**src/rtl/foo_unaccum_if.sv**
```systemverilog
// Ready/valid stream carrying a 64-bit word plus a 129-bit wide word.
// Used both for the accumulator-side input and the recovered output.
interface foo_unaccum_if;
  logic         valid;
  logic         ready;
  logic [63:0]  data;
  logic [128:0] wide;

  modport master (output valid, output data, output wide, input ready);
  modport slave  (input valid, input data, input wide, output ready);
endinterface

```
**src/rtl/foo_unaccum.sv**
```systemverilog
// Inverse of the foo accumulator: recovers a = x[n] - x[n-1] - 1 and ~long,
// queued in a small first-word-fall-through FIFO behind a ready/valid output.
module foo_unaccum #(
  parameter int DEPTH = 4
) (
  input  logic                    clk,
  input  logic                    rst,
  input  logic                    resync_i,
  foo_unaccum_if.slave            in_if,
  foo_unaccum_if.master           out_if,
  output logic [$clog2(DEPTH):0]  outCount_o,
  output logic                    primed_o
);

  localparam int AW = $clog2(DEPTH);
  localparam int CW = AW + 1;
  localparam logic [CW-1:0] FULL_COUNT = CW'(DEPTH);

  typedef enum logic {PRIME, RUN} state_e;

  state_e        stateQ;
  logic [63:0]   prevXQ;
  logic [63:0]   aMemQ    [DEPTH];
  logic [128:0]  longMemQ [DEPTH];
  logic [AW-1:0] wrPtrQ, wrPtrD;
  logic [AW-1:0] rdPtrQ, rdPtrD;
  logic [CW-1:0] countQ, countD;

  logic          accept;
  logic          pop;
  logic          push;
  logic          priming;
  logic [63:0]   aNew;

  // in_ready depends only on state and occupancy, never on out_ready
  assign in_if.ready = (stateQ == PRIME) || (countQ != FULL_COUNT);
  assign accept      = in_if.valid && in_if.ready;
  assign pop         = out_if.valid && out_if.ready;
  assign priming     = (stateQ == PRIME) || resync_i;
  assign push        = accept && !priming;
  assign aNew        = in_if.data - prevXQ - 64'd1;

  always_comb begin
    wrPtrD = wrPtrQ;
    rdPtrD = rdPtrQ;
    countD = countQ;
    if (push) wrPtrD = wrPtrQ + AW'(1);
    if (pop)  rdPtrD = rdPtrQ + AW'(1);
    case ({push, pop})
      2'b10:   countD = countQ + CW'(1);
      2'b01:   countD = countQ - CW'(1);
      default: countD = countQ;
    endcase
  end

  // A resync that coincides with an accept treats that sample as the primer
  always_ff @(posedge clk) begin
    if (rst) begin
      stateQ <= PRIME;
      prevXQ <= '0;
    end else if (accept && priming) begin
      stateQ <= RUN;
      prevXQ <= in_if.data;
    end else if (resync_i) begin
      stateQ <= PRIME;
    end else if (accept) begin
      prevXQ <= in_if.data;
    end
  end

  always_ff @(posedge clk) begin
    if (rst) begin
      wrPtrQ <= '0;
      rdPtrQ <= '0;
      countQ <= '0;
      for (int i = 0; i < DEPTH; i++) begin
        aMemQ[i]    <= '0;
        longMemQ[i] <= '0;
      end
    end else begin
      if (push) begin
        aMemQ[wrPtrQ]    <= aNew;
        longMemQ[wrPtrQ] <= ~in_if.wide;
      end
      wrPtrQ <= wrPtrD;
      rdPtrQ <= rdPtrD;
      countQ <= countD;
    end
  end

  assign out_if.valid = (countQ != '0);
  assign out_if.data  = aMemQ[rdPtrQ];
  assign out_if.wide  = longMemQ[rdPtrQ];
  assign outCount_o   = countQ;
  assign primed_o     = (stateQ == RUN);

endmodule

```
**src/flat_wrapper.sv**
```systemverilog
// flat-port wrapper written by rule: the top's interface ports become plain ports
module foo_unaccum_flat 
#(
  parameter int DEPTH = 4
)
  (clk, rst, resync_i, outCount_o, primed_o, in_if_valid, in_if_data, in_if_wide, in_if_ready, out_if_valid, out_if_data, out_if_wide, out_if_ready);
  foo_unaccum_if in_if_i ();
  foo_unaccum_if out_if_i ();
  input  logic clk;
  input  logic rst;
  input  logic resync_i;
  output logic [$clog2(DEPTH):0] outCount_o;
  output logic primed_o;
  input wire logic [$bits(in_if_i.valid)-1:0] in_if_valid;
  input wire logic [$bits(in_if_i.data)-1:0] in_if_data;
  input wire logic [$bits(in_if_i.wide)-1:0] in_if_wide;
  output wire logic [$bits(in_if_i.ready)-1:0] in_if_ready;
  output wire logic [$bits(out_if_i.valid)-1:0] out_if_valid;
  output wire logic [$bits(out_if_i.data)-1:0] out_if_data;
  output wire logic [$bits(out_if_i.wide)-1:0] out_if_wide;
  input wire logic [$bits(out_if_i.ready)-1:0] out_if_ready;
  assign in_if_i.valid = in_if_valid;
  assign in_if_i.data = in_if_data;
  assign in_if_i.wide = in_if_wide;
  assign in_if_ready = in_if_i.ready;
  assign out_if_valid = out_if_i.valid;
  assign out_if_data = out_if_i.data;
  assign out_if_wide = out_if_i.wide;
  assign out_if_i.ready = out_if_ready;
  foo_unaccum #(.DEPTH(DEPTH)) u_core (.clk(clk), .rst(rst), .resync_i(resync_i), .in_if(in_if_i), .out_if(out_if_i), .outCount_o(outCount_o), .primed_o(primed_o));
endmodule
```
**config.mk**
```make
export PLATFORM = ihp-sg13g2
export DESIGN_NAME = foo_unaccum_flat
export DESIGN_NICKNAME = d
export VERILOG_FILES = /design/src/rtl/foo_unaccum_if.sv /design/src/rtl/foo_unaccum.sv /design/src/flat_wrapper.sv
export SDC_FILE = /design/constraint.sdc
export NUM_CORES = 1
export LEC_CHECK = 0
export BUFFER_PORTS_ARGS = -buffer_cell sg13g2_buf_2
export CORE_MARGIN = 20
export CORE_UTILIZATION = 35
export DETAILED_ROUTE_END_ITERATION = 7
export GPL_TIMING_DRIVEN = 1
export PLACE_DENSITY_LB_ADDON = 0.15
export SYNTH_ARGS = -nofsm -noshare
export SYNTH_HDL_FRONTEND = slang
export SYNTH_SLANG_ARGS = --single-unit
```
**constraint.sdc**
```tcl
create_clock -name clk -period 6.4 [get_ports clk]
set_input_delay 0.32 -clock clk [delete_from_list [all_inputs] [get_ports clk]]
set_output_delay 0.32 -clock clk [all_outputs]
set_load 0.005 [all_outputs]
```
[Yosys cells after proc, flatten, opt, wreduce, memory -nomap -nowiden]
Memory sizes are Yosys's and may differ from the RTL's. A register that Yosys moved wholly into a read port is not among the register bits.
Cells that the tools add are included.
Cells by class
  $add $sub $neg: 6
  equal/unequal tests: 4
  mux-type cells: 21
  bitwise gates (word level): 2
  reduce and logical (&&, ||, !) cells: 14
Operators by type and width (count)
  $mux W64: 4
  $mux W129: 1
  $not A129 Y129: 1
  $reduce_or A129 Y1: 1
  $reduce_or A64 Y1: 1
  $sub A64 B1 Y64 const B: 1
  $sub A64 B64 Y64: 1
  $mux W2: 6
  $mux W1: 9
  $pmux W3 S2: 1
  $reduce_bool A2 Y1: 3
  $add A2 B1 Y2 const B: 2
  $logic_and A1 B1 Y1: 4
  $add A3 B1 Y3 const B: 1
  $ne A3 B3 Y1 const B: 1
  $reduce_bool A3 Y1: 1
  $sub A3 B1 Y3 const B: 1
  $eq A2 B1 Y1 const B: 1
  $eq A2 B2 Y1 const B: 1
  $logic_or A1 B1 Y1: 2
  $ne A2 B1 Y1 const B: 1
  $reduce_and A2 Y1: 1
  $logic_not A1 Y1: 1
  $not A1 Y1: 1
Storage, ports and cells
  register bits after elaboration: 72
  memory bits (writable): 772
  input bits: 198
  logic and storage cells: 54
  memories: 2
Memory list
  u_core.longMemQ: depth 4, bits a word 129, read ports 1, clocked after Yosys merged registers in 1, write ports 4, line foo_unaccum.sv:24  | logic [128:0] longMemQ [DEPTH];
  u_core.aMemQ: depth 4, bits a word 64, read ports 1, clocked after Yosys merged registers in 1, write ports 4, line foo_unaccum.sv:23  | logic [63:0] aMemQ [DEPTH];

[Depth between registers and ports, before layout]
Gate-level depths: netlist of run 1.
  word-level depth: 9
  gate-level depth with buffers: 23
  mapped depth without buffers: 16

[Worst setup path after synthesis of run 1]
Ideal clock, no wire load.
  path kind: input to register
  start: in in_if_data[0]
  end: mem u_core.aMemQ[1][63]
  setup time: 127 ps
  data arrival time: 2512 ps
  required time: 6273 ps
  path slack: 3761 ps
  stages: 23
  buffers on the path: 7
  cells stage by stage: buf_8 nor2b_2 a221oi_1 a221oi_1 buf_4 a22oi_1 buf_4 o21ai_1 buf_4 a22oi_1 buf_4 a21o_2 a21oi_2 o21ai_1 nand2b_2 a221oi_1 buf_4 o21ai_1 buf_4 or2_2 o21ai_1 nor2_2 o21ai_1
RTL lines
  start: declaration: line flat_wrapper.sv:15  | input wire logic [$bits(in_if_i.data)-1:0] in_if_data;
  end: declaration: line foo_unaccum.sv:23

==> metrics.yaml, run 1 <==
run_status:
  status: "finished with violations"
  violations: "fanout limit"
run:
  maxCapViolCount: 0
clocking:
  cts.sinks: 846
  clkLatencyLatePin_ns: 0.37
  clk_path_buf_depth: 3
  ctsRootBufferMaster: "buf_16"
  cts_buffers: 123
  cts_setup_buffers: 0
  clk_pin_slew_ns: 0.03
  h-tree-depth: 4
  cts_tree: "done"
synth:
  synth_top_area_share_pct: 55.13
  ys_types: 44
  synth_ff_type: "dfrbpq_1"
  syn-cell-area_um2: 75180
  yosys-top-cells-area: "dfrbpq_1 55%, mux4_1 9.8%, o21ai_1 9.6%"
  synth_top_cell_by_area: "dfrbpq_1"
  ys_ff_latch: 846
  yosysSeqAreaShare_pct: 55.13
  synth_cells: 3996
  ys.warnings.count: 1
  syn_area_per_cell_um2: 18.81
placement:
  placed_cells: 5244
  gp_congestion: 0.4997
  place_area_um2: 84370
  dp_hpwl_um: 130700
  port-buffer-count: 396
  pre_cts_slack_ns: 2.679
timing:
  post-route-min-period_ns: 3.464
  tns_ns: 0
  fin_skew_ns: 0.01501
  worst_slack_ns: 2.936
  worstMarginPinSlew_ns: 0.5622
  setup_viol: 0
  rsz0062_at_grt: "no"
  finalHoldViolCount: 0
  drv_fanout: 1
  max_slew_margin_pct: 77.58
  clock.fmax_ghz: 0.2887
  fin_crit_sh_pct: 54.13
  maxSlewViolCount: 0
  hold_ws_ns: 0.1295
finish:
  syn2layout_area_growth_pct: 21.48
  drive_above_1_share_pct: 10.27
  nets: 5634
  fin_area_um2: 91320
  fillers: 12640
  n_antenna_cell: 0
  fin_cells: 5441
floorplan:
  ios: 397
  placement_rows: 121
  n_tap_cell: 0
  fp.dieW_um: 503.5
  core_area_um2: 211900
  die_h_um: 503.5
  initial_core_util_pct: 35.48
  fp.dieArea_um2: 253500
setup_path:
  cp.arrival_ns: 3.70
  r2r_cells: 16
  rr_startpoint: "u_core.prevXQ[0]"
  critPathLaunch: "u_core.prevXQ[0]"
  cp-end-kind: "flip-flop"
  r2r-end: "u_core.aMemQ[3][63]"
  rrSetupSlack_ns: 2.94
  start_kind: "flip-flop"
  cp_max_fo: 6
  path_class: "reg -> reg"
  cp.required_ns: 6.63
worst_hold_path:
  hold_path_end: "u_core.longMemQ[3][119]"
  min_from: "in_if_wide[119]"
  min_path_cells: 2
  worst_hold_path_type: "in -> reg"
power_and_ir_drop:
  power_density_nw_per_um2: 147.7
  p_leak_uw: 8.020
  irDropWorstVdd_uv: 4360
detailed_routing:
  drtIter0Drc: 1160
  drtPass1Iterations: 5
  routed_wl_um: 167900
  viasPerCell: 5.864
  ant_nets: 0
  wl_per_cell_um: 30.86
  vias: 31910
  drc: 0
grt:
  grt_overflow: 0
  grt_first_pass_wirelength_um: 249700
  antenna_found_initial: 0
  grt_pass1_vias: 33580
  grt_max_degree: 17
  grt_usage_pct: 8.368
## worst max-delay path, cell delays in order, from the launching register on
cell	delay (ns)
dfrbpq_1	0.23
nor2b_2	0.07
a221oi_1	0.20
a221oi_1	0.26
a22oi_1	0.31
o21ai_1	0.33
a22oi_1	0.41
a21o_2	0.25
a21oi_2	0.08
o21ai_1	0.16
nand2b_2	0.08
a221oi_1	0.34
o21ai_1	0.18
or2_2	0.17
o21ai_1	0.11
nor2_2	0.08
o21ai_1	0.08
## routing by layer
metal / part of all wire [%] / track usage (%) / wire (um)
Metal2: 54 / 19.76 / 89900
Metal3: 46 / 14.19 / 76980
Metal4: 0.59 / 0 / 990
Metal5: 0.0095 / 0 / 16
## timing repair
item                                   in CTS  in global routing
hold buffers                               65                  2
gates resized for setup                     0                  0
endpoints found under the hold margin     208                  2
## final cells by class
cell class,count,area [um2],share of cell area (%)
sequential,846,41440,45.38
multi-input combinational,2678,29810,32.64
timing repair buffer,891,7795,8.535
tie,846,6140,6.723
clock buffer,129,5851,6.407
inverter,50,274.0,0.3000
clock inverter,1,7.258,0.007947
## placed cells by master, fill, tap and decap left out, drive strengths merged
master,n
o21ai,795
buf,953
a21o,23
mux2,4
or3,5
inv,51
a22oi,14
xor2,43
nand4,8
mux4,193
dfrbpq,846
xnor2,59
a21oi,162
nand2b,79
nor2,118
nor4,13
nor3,37
or2,11
and4,2
or4,7
nor2b,69
nand2,508
a221oi,16
and2,19
nand3,484
nand3b,6
dlygate4sd3,67
and3,3
tiehi,846
## cell usage after synthesis, drive strengths merged, types with 5 or more instances
| library cell | count |
|---|---|
| a21o | 23 |
| a21oi | 162 |
| a221oi | 16 |
| a22oi | 14 |
| and2 | 19 |
| buf | 421 |
| dfrbpq | 846 |
| inv | 50 |
| mux4 | 193 |
| nand2 | 508 |
| nand2b | 79 |
| nand3 | 484 |
| nand3b | 6 |
| nand4 | 8 |
| nor2 | 118 |
| nor2b | 69 |
| nor3 | 37 |
| nor4 | 13 |
| o21ai | 795 |
| or2 | 11 |
| or3 | 5 |
| or4 | 7 |
| xnor2 | 59 |
| xor2 | 43 |
## kinds of logic (layout without fill, tap and decap cells)
| logic type | count (synthesis) | in the layout | share of synthesized area, % |
|---|---|---|---|
| compound gates | 1010 | 1010 | 12.51 |
| xor+xnor | 102 | 102 | 1.969 |
| buf+inv | 471 | 1071 | 5.206 |
| flops | 846 | 846 | 55.13 |
| mux | 197 | 197 | 9.878 |
| other cells | 1 | 846 | 0.009654 |
| simple gates | 1369 | 1369 | 15.30 |
## power by group
part           total (uW)  internal, uW  switching [uW]
clock                4550          2920            1620
combinational        1660          1010             650
sequential           7280          7240            37.0
total               13500         11200            2300
## worst max-delay path by stage
stage | cells past startpoint | endpoint
final | 16 | u_core.aMemQ[3][63]
after global placement | 17 | u_core.aMemQ[3][63]
after CTS | 16 | u_core.aMemQ[3][63]
after global routing | 16 | u_core.aMemQ[2][63]
after detailed placement | 17 | u_core.aMemQ[3][63]
after floorplan | 23 | u_core.aMemQ[1][63]
## stage by stage
step	power, uW	utilization, %
after global routing	13840	43.11
final	13490	43.11
after detailed placement	8986	39.82
after CTS	13560	43.09
after global placement	8986	39.82
after floorplan	8660	-
## sequential cells by signal (all words and copies together) (netlist names), named ones only
signal	count
u_core.outCount_o	3
u_core.primed_o	1
u_core.wrPtrQ	2
u_core.rdPtrQ	2
u_core.prevXQ	64
u_core.aMemQ	256
u_core.longMemQ	516
(Power assumes the default switching activity.)
==> run 2, diff against run 1 <==
==> constraint.sdc (replaced) <==
create_clock -name clk -period 3 [get_ports clk]
set_input_delay 0.15 -clock clk [delete_from_list [all_inputs] [get_ports clk]]
set_output_delay 0.15 -clock clk [all_outputs]
set_load 0.005 [all_outputs]
==> metrics.yaml, run 2 (synthesized netlist as in run 1, its figures left out) <==
grt:
  grt_first_pass_wirelength_um: 254400  # +1.9%
  grt_pass1_vias: 34570  # +2.9%
  grt_usage_pct: 8.537  # +0.17 points
  grt_overflow: 0  # unchanged
  antenna_found_initial: 0  # unchanged
  grt_max_degree: 17  # unchanged
timing:
  clock.fmax_ghz: 0.3530
  fin_skew_ns: 0.01773  # +0.002715 ns
  worstMarginPinSlew_ns: 0.5427  # -0.01941 ns
  hold_ws_ns: 0.1805  # +0.05105 ns
  drv_fanout: 1  # unchanged
  post-route-min-period_ns: 2.833
  maxSlewViolCount: 0  # unchanged
  finalHoldViolCount: 0  # unchanged
  tns_ns: 0  # unchanged
  fin_crit_sh_pct: 94.43
  max_slew_margin_pct: 78.35  # +0.77 points
  setup_viol: 0  # unchanged
  rsz0062_at_grt: "yes"
power_and_ir_drop:
  finalPower_uw: 28950  # +110%
  power_density_nw_per_um2: 305.8  # +110%
  irDropWorstVdd_uv: 8107  # +86%
  p_leak_uw: 7.865  # -1.9%
floorplan:
  ios: 397  # unchanged
  core_area_um2: 211900  # unchanged
  n_tap_cell: 0  # unchanged
  fp.dieW_um: 503.5  # unchanged
  initial_core_util_pct: 35.48  # unchanged
  die_h_um: 503.5  # unchanged
  fp.dieArea_um2: 253500  # unchanged
  placement_rows: 121  # unchanged
worst_hold_path:
  worst_hold_path_type: "in -> reg"
  min_path_cells: 4  # +2
setup_path:
  r2r_cells: 20  # +4
  cp.required_ns: 3.24  # -3.39 ns
  cp_max_fo: 4  # -2
  rrSetupSlack_ns: 0.24  # -2.70 ns
  cp.arrival_ns: 3.07  # -0.63 ns
  path_class: "in -> reg"
  cp-end-kind: "flip-flop"
  start_kind: "primary input"
clocking:
  clkLatencyLatePin_ns: 0.37  # about the same
  cts.sinks: 846  # unchanged
  ctsRootBufferMaster: "buf_16"
  cts_buffers: 123  # unchanged
  cts_tree: "done"
  clk_pin_slew_ns: 0.03  # about the same
  clk_path_buf_depth: 3  # unchanged
  h-tree-depth: 4  # unchanged
finish:
  mostFrequentLayoutCell: "tiehi"
  top_regs: "u_core.longMemQ x516, u_core.aMemQ x256, u_core.prevXQ x64"
  fillers: 12500  # -1.1%
  drive_above_1_share_pct: 11.42  # +1.1 points
  syn2layout_area_growth_pct: 25.93
  n_antenna_cell: 0  # unchanged
  largest_reg_flops: 516  # unchanged
  final_cell_mix: "846 x tiehi, 845 x dfrbpq_1, 795 x o21ai_1"
  largest_register: "u_core.longMemQ"
  fin_area_um2: 94670  # +3.7%
  nets: 5877  # +4.3%
  seq_area_um2: 41450  # about the same
  multi_input_comb_area_um2: 29840  # about the same
detailed_routing:
  metal2_length_um: 91590  # +1.9%
  dr_wl_metal3_um: 78020  # +1.4%
  vias: 32810  # +2.8%
  metal4_length_um: 1448  # +46%
  ant_nets: 0  # unchanged
  drc: 0  # unchanged
  wl_per_cell_um: 30.09  # -2.5%
  drtIter0Drc: 1130  # -2.6%
  viasPerCell: 5.772  # -1.6%
  drtPass1Iterations: 5  # unchanged
  routed_wl_um: 171100  # +1.9%
run_status:
  violations: "fanout limit"
  status: "finished with violations"
run:
  maxCapViolCount: 0  # unchanged
placement:
  gp_congestion: 0.4960  # -0.74%
  place_area_um2: 85430  # +1.3%
  dp_hpwl_um: 133500  # +2.2%
  port-buffer-count: 396  # unchanged
[run 2: final timing paths]
kind                                          start                  end
worst max-delay path                  in_if_data[1]  u_core.aMemQ[0][60]
worst min-delay path                    in_if_valid    u_core.prevXQ[37]
worst max register to register     u_core.prevXQ[1]  u_core.aMemQ[0][60]
worst min register to register  u_core.aMemQ[2][40]  u_core.aMemQ[2][40]
[run 2: stage by stage]
step | setup WS, ns | instances | utilization (%)
2_1_floorplan | 0.5292 | 4841 | -
3_3_place_gp | -0.03165 | 5338 | 40.32
3_5_place_dp | -0.07473 | 5339 | 40.32
4_1_cts | 0.0006697 | 5670 | 44.62
5_1_grt | -0.1266 | 5685 | 44.69
6_report | 0.1670 | 5685 | 44.69
[run 2: repair_timing]
| item | CTS | global route |
|---|---|---|
| setup buffers | 5 | 15 |
| hold endpoints to repair | 582 | 0 |
| pin swaps | 4 | 20 |
| resized for setup | 0 | 10 |
| setup endpoints to repair | 14 | 45 |
| hold buffers | 195 | 0 |
[run 2: cell type report]
cell class	count	area share, %
Clock buffer	129	6.181
Clock inverter	2	0.01150
Inverter	50	0.2894
Multi-Input combinational cell	2678	31.52
Sequential cell	846	43.78
Tie cell	846	6.485
Timing Repair Buffer	1134	11.74
[run 2: where the power goes]
group	internal, uW	switching (uW)
registers	15500	80.0
logic	2290	1430
clock network	6240	3450
total	24000	4960
[run 2: critical path, cell delays in order]
cell and delay (ns):
dlygate4sd3_1 0.37, buf_2 0.10, nand2b_1 0.11, a221oi_1 0.20, a221oi_1 0.15, buf_1 0.11, a221oi_1 0.13, buf_2 0.12
or4_2 0.13, a221oi_1 0.08, buf_2 0.14, o21ai_1 0.16, a22oi_1 0.16, o21ai_1 0.13, nand4_1 0.16, and2_2 0.14
a21o_2 0.13, nor2_1 0.08, a21oi_2 0.04, xnor2_1 0.17, o21ai_1 0.12
[run 2: metal layers]
layer | global-route usage, % | part of all wire (%)
Metal2 | 20.16 | 54
Metal3 | 14.45 | 46
Metal4 | 0.02444 | 0.85
Metal5 | 0 | 0
==> run 3, diff against run 2 <==
--- a/config.mk
+++ b/config.mk
@@ -11,6 +11,7 @@
 export DETAILED_ROUTE_END_ITERATION = 7
 export GPL_TIMING_DRIVEN = 1
 export PLACE_DENSITY_LB_ADDON = 0.15
+export RECOVER_POWER = 100
 export SYNTH_ARGS = -nofsm -noshare
 export SYNTH_HDL_FRONTEND = slang
 export SYNTH_SLANG_ARGS = --single-unit
==> constraint.sdc (replaced) <==
create_clock -name clk -period 2.5 [get_ports clk]
set_input_delay 0.125 -clock clk [delete_from_list [all_inputs] [get_ports clk]]
set_output_delay 0.125 -clock clk [all_outputs]
set_load 0.005 [all_outputs]
==> metrics.yaml, run 3 (synthesized netlist as in run 1, its figures left out) <==
timing:
  worst_slack_ns: -0.2408  # -0.4078 ns
  fin_skew_ns: 0.01171  # -0.006016 ns
  rsz0062_at_grt: "yes"
  finalHoldViolCount: 0  # unchanged
  drv_fanout: 1  # unchanged
  worstMarginPinSlew_ns: 0.4797  # -0.06299 ns
  maxSlewViolCount: 0  # unchanged
  clock.fmax_ghz: 0.3649
  max_slew_margin_pct: 80.87  # +2.5 points
  post-route-min-period_ns: 2.741
  setup_viol: 56  # +56
  fin_crit_sh_pct: 109.6
  hold_ws_ns: 0.1269  # -0.05369 ns
setup_path:
  cp.arrival_ns: 2.97  # -0.10 ns
  start_kind: "flip-flop"
  cp.required_ns: 2.73  # -0.51 ns
  r2r_cells: 21  # +5.0%
  r2r-end: "u_core.aMemQ[3][63]"
  critPathLaunch: "u_core.prevXQ[2]"
  path_class: "reg -> reg"
  cp_max_fo: 4  # unchanged
  cp-end-kind: "flip-flop"
  setup.worst_path.end: "u_core.aMemQ[3][63]"
  rrSetupSlack_ns: -0.24  # -0.48 ns
  rr_startpoint: "u_core.prevXQ[2]"
grt:
  grt_max_degree: 17  # unchanged
  metal3_usage_pct: 14.58  # +0.13 points
  grt.metal2_usage_pct: 20.67  # +0.51 points
  busiest_layer: "Metal2"
  grt_overflow: 0  # unchanged
  grt_use_metal4_pct: 0  # -0.024 points
  grt_usage_pct: 8.682  # +0.14 points
  antenna_found_initial: 2  # +2
  grt_pass1_vias: 35360  # +2.3%
  grt_first_pass_wirelength_um: 259200  # +1.9%
power_and_ir_drop:
  intPower_uw: 28860  # +20%
  combPwrFrac_pct: 13.3  # +0.4 points
  clkPwrFrac_pct: 33.4  # about the same
  power_switching_uw: 6017  # +21%
  power_density_nw_per_um2: 361.9  # +18%
  p_leak_uw: 7.752  # -1.4%
  finalPower_uw: 34890  # +21%
  seqPwrFrac_pct: 53.4  # -0.3 points
  irDropWorstVdd_uv: 8937  # +10%
  switching_share_pct: 17.25  # +0.11 points
finish:
  top_regs: "u_core.longMemQ x516, u_core.aMemQ x256, u_core.prevXQ x64"
  largest_reg_flops: 516  # unchanged
  nets: 6116  # +4.1%
  largest_register: "u_core.longMemQ"
  final_cell_mix: "846 x tiehi, 845 x dfrbpq_1, 825 x buf_1"
  drive_above_1_share_pct: 9.235  # -2.2 points
  fillers: 12520  # +0.14%
  fin_area_um2: 96400  # +1.8%
  syn2layout_area_growth_pct: 28.24
  fin_cells: 5924  # +4.2%
  mostFrequentLayoutCell: "tiehi"
detailed_routing:
  wl_per_cell_um: 29.41  # -2.3%
  vias: 33610  # +2.4%
  drtPass1Iterations: 5  # unchanged
  drc: 0  # unchanged
  routed_wl_um: 174200  # +1.8%
  drtIter0Drc: 1252  # +11%
  ant_nets: 0  # unchanged
  viasPerCell: 5.673  # -1.7%
worst_hold_path:
  worst_hold_path_type: "in -> reg"
clocking:
  cts.sinks: 846  # unchanged
  h-tree-depth: 4  # unchanged
  ctsRootBufferMaster: "buf_16"
  clk_path_buf_depth: 3  # unchanged
  clk_pin_slew_ns: 0.03  # about the same
  cts_tree: "done"
  clkLatencyLatePin_ns: 0.37  # about the same
  cts_buffers: 123  # unchanged
placement:
  place_area_um2: 87580  # +2.5%
  gp_congestion: 0.4941  # -0.38%
  port-buffer-count: 396  # unchanged
  placed_cells: 5575  # +4.4%
  dp_hpwl_um: 135000  # +1.1%
run_status:
  violations: "fanout limit, setup timing"
  status: "finished with violations"
floorplan:
  core_area_um2: 211900  # unchanged
  fp.dieW_um: 503.5  # unchanged
  initial_core_util_pct: 35.48  # unchanged
  n_tap_cell: 0  # unchanged
  placement_rows: 121  # unchanged
  die_h_um: 503.5  # unchanged
  ios: 397  # unchanged
  fp.dieArea_um2: 253500  # unchanged
run:
  maxCapViolCount: 0  # unchanged
run 3: cell count changes in the layout (fill, tap and decap cells not counted), sizes merged:
cell and delta:
buf +240, inv -1, dlygate4sd3 -1, antennanp +1
run 3: cell type report:
class / instances / area [um2] / share of cell area [%]
Antenna cell: 1 / 5.443 / 0.005646
Clock buffer: 129 / 5851 / 6.070
Clock inverter: 1 / 7.258 / 0.007528
Inverter: 50 / 274.0 / 0.2842
Multi-Input combinational cell: 2678 / 29930 / 31.05
Sequential cell: 846 / 41450 / 42.99
Tie cell: 846 / 6140 / 6.369
Timing Repair Buffer: 1373 / 12750 / 13.22
run 3: per-stage QoR:
step	util, %	setup slack [ns]	TNS (ns)
after floorplan	-	0.02917	0
after global placement	41.33	-0.4961	-17.63
after detailed placement	41.34	-0.4670	-17.66
after CTS	45.72	-0.3569	-14.51
after global routing	45.50	-0.5597	-83.43
final	45.50	-0.2408	-6.377
run 3: critical path, cell delays in order, from the launching register on:
cell and delay [ns]:
dfrbpq_1 0.20, inv_1 0.05, a221oi_1 0.18, a221oi_1 0.14, buf_1 0.10, buf_2 0.08
a22oi_1 0.13, o21ai_1 0.11, buf_2 0.10, a22oi_1 0.12, buf_8 0.12, a21o_2 0.13
a21oi_2 0.07, o21ai_1 0.17, nand2b_2 0.10, a221oi_1 0.14, buf_2 0.14, o21ai_1 0.10
or2_2 0.15, o21ai_1 0.12, nor2_2 0.07, o21ai_1 0.08
run 3: worst min-delay path by stage:
stage	depth (start not counted)	slack [ns]	end	start
2_1_floorplan	1	0.21	u_core.longMemQ[1][0]	in_if_wide[0]
5_1_grt	5	0.02	u_core.prevXQ[29]	in_if_data[29]
4_1_cts	5	0.02	u_core.prevXQ[29]	in_if_data[29]
3_5_place_dp	2	0.28	u_core.aMemQ[1][21]	u_core.aMemQ[1][21]
3_3_place_gp	2	0.27	u_core.longMemQ[3][85]	u_core.longMemQ[3][85]
6_report	5	0.13	u_core.prevXQ[29]	in_if_data[29]
run 3: power groups by stage:
stage | logic, uW | clock network (uW) | registers (uW)
floorplan | 3440 | 0 | 18700
global placement | 4460 | 0 | 18800
detailed placement | 4460 | 0 | 18800
CTS | 4690 | 11800 | 18600
global route | 4930 | 12300 | 18600
finish | 4620 | 11600 | 18600
run 3: timing repair:
| item | in CTS | in global routing |
|---|---|---|
| setup buffers | 94 | 15 |
| resized for setup | 32 | 22 |
| hold endpoints to repair | 583 | 0 |
| pin swaps | 65 | 50 |
| setup endpoints to repair | 87 | 179 |
| hold buffers | 194 | 0 |
run 3: per-layer routing:
| layer | up-vias | wire (um) |
|---|---|---|
| Metal1 | 17990 | - |
| Metal2 | 15360 | 93950 |
| Metal3 | 262 | 78620 |
| Metal4 | 0 | 1637 |
| Metal5 | - | 0 |
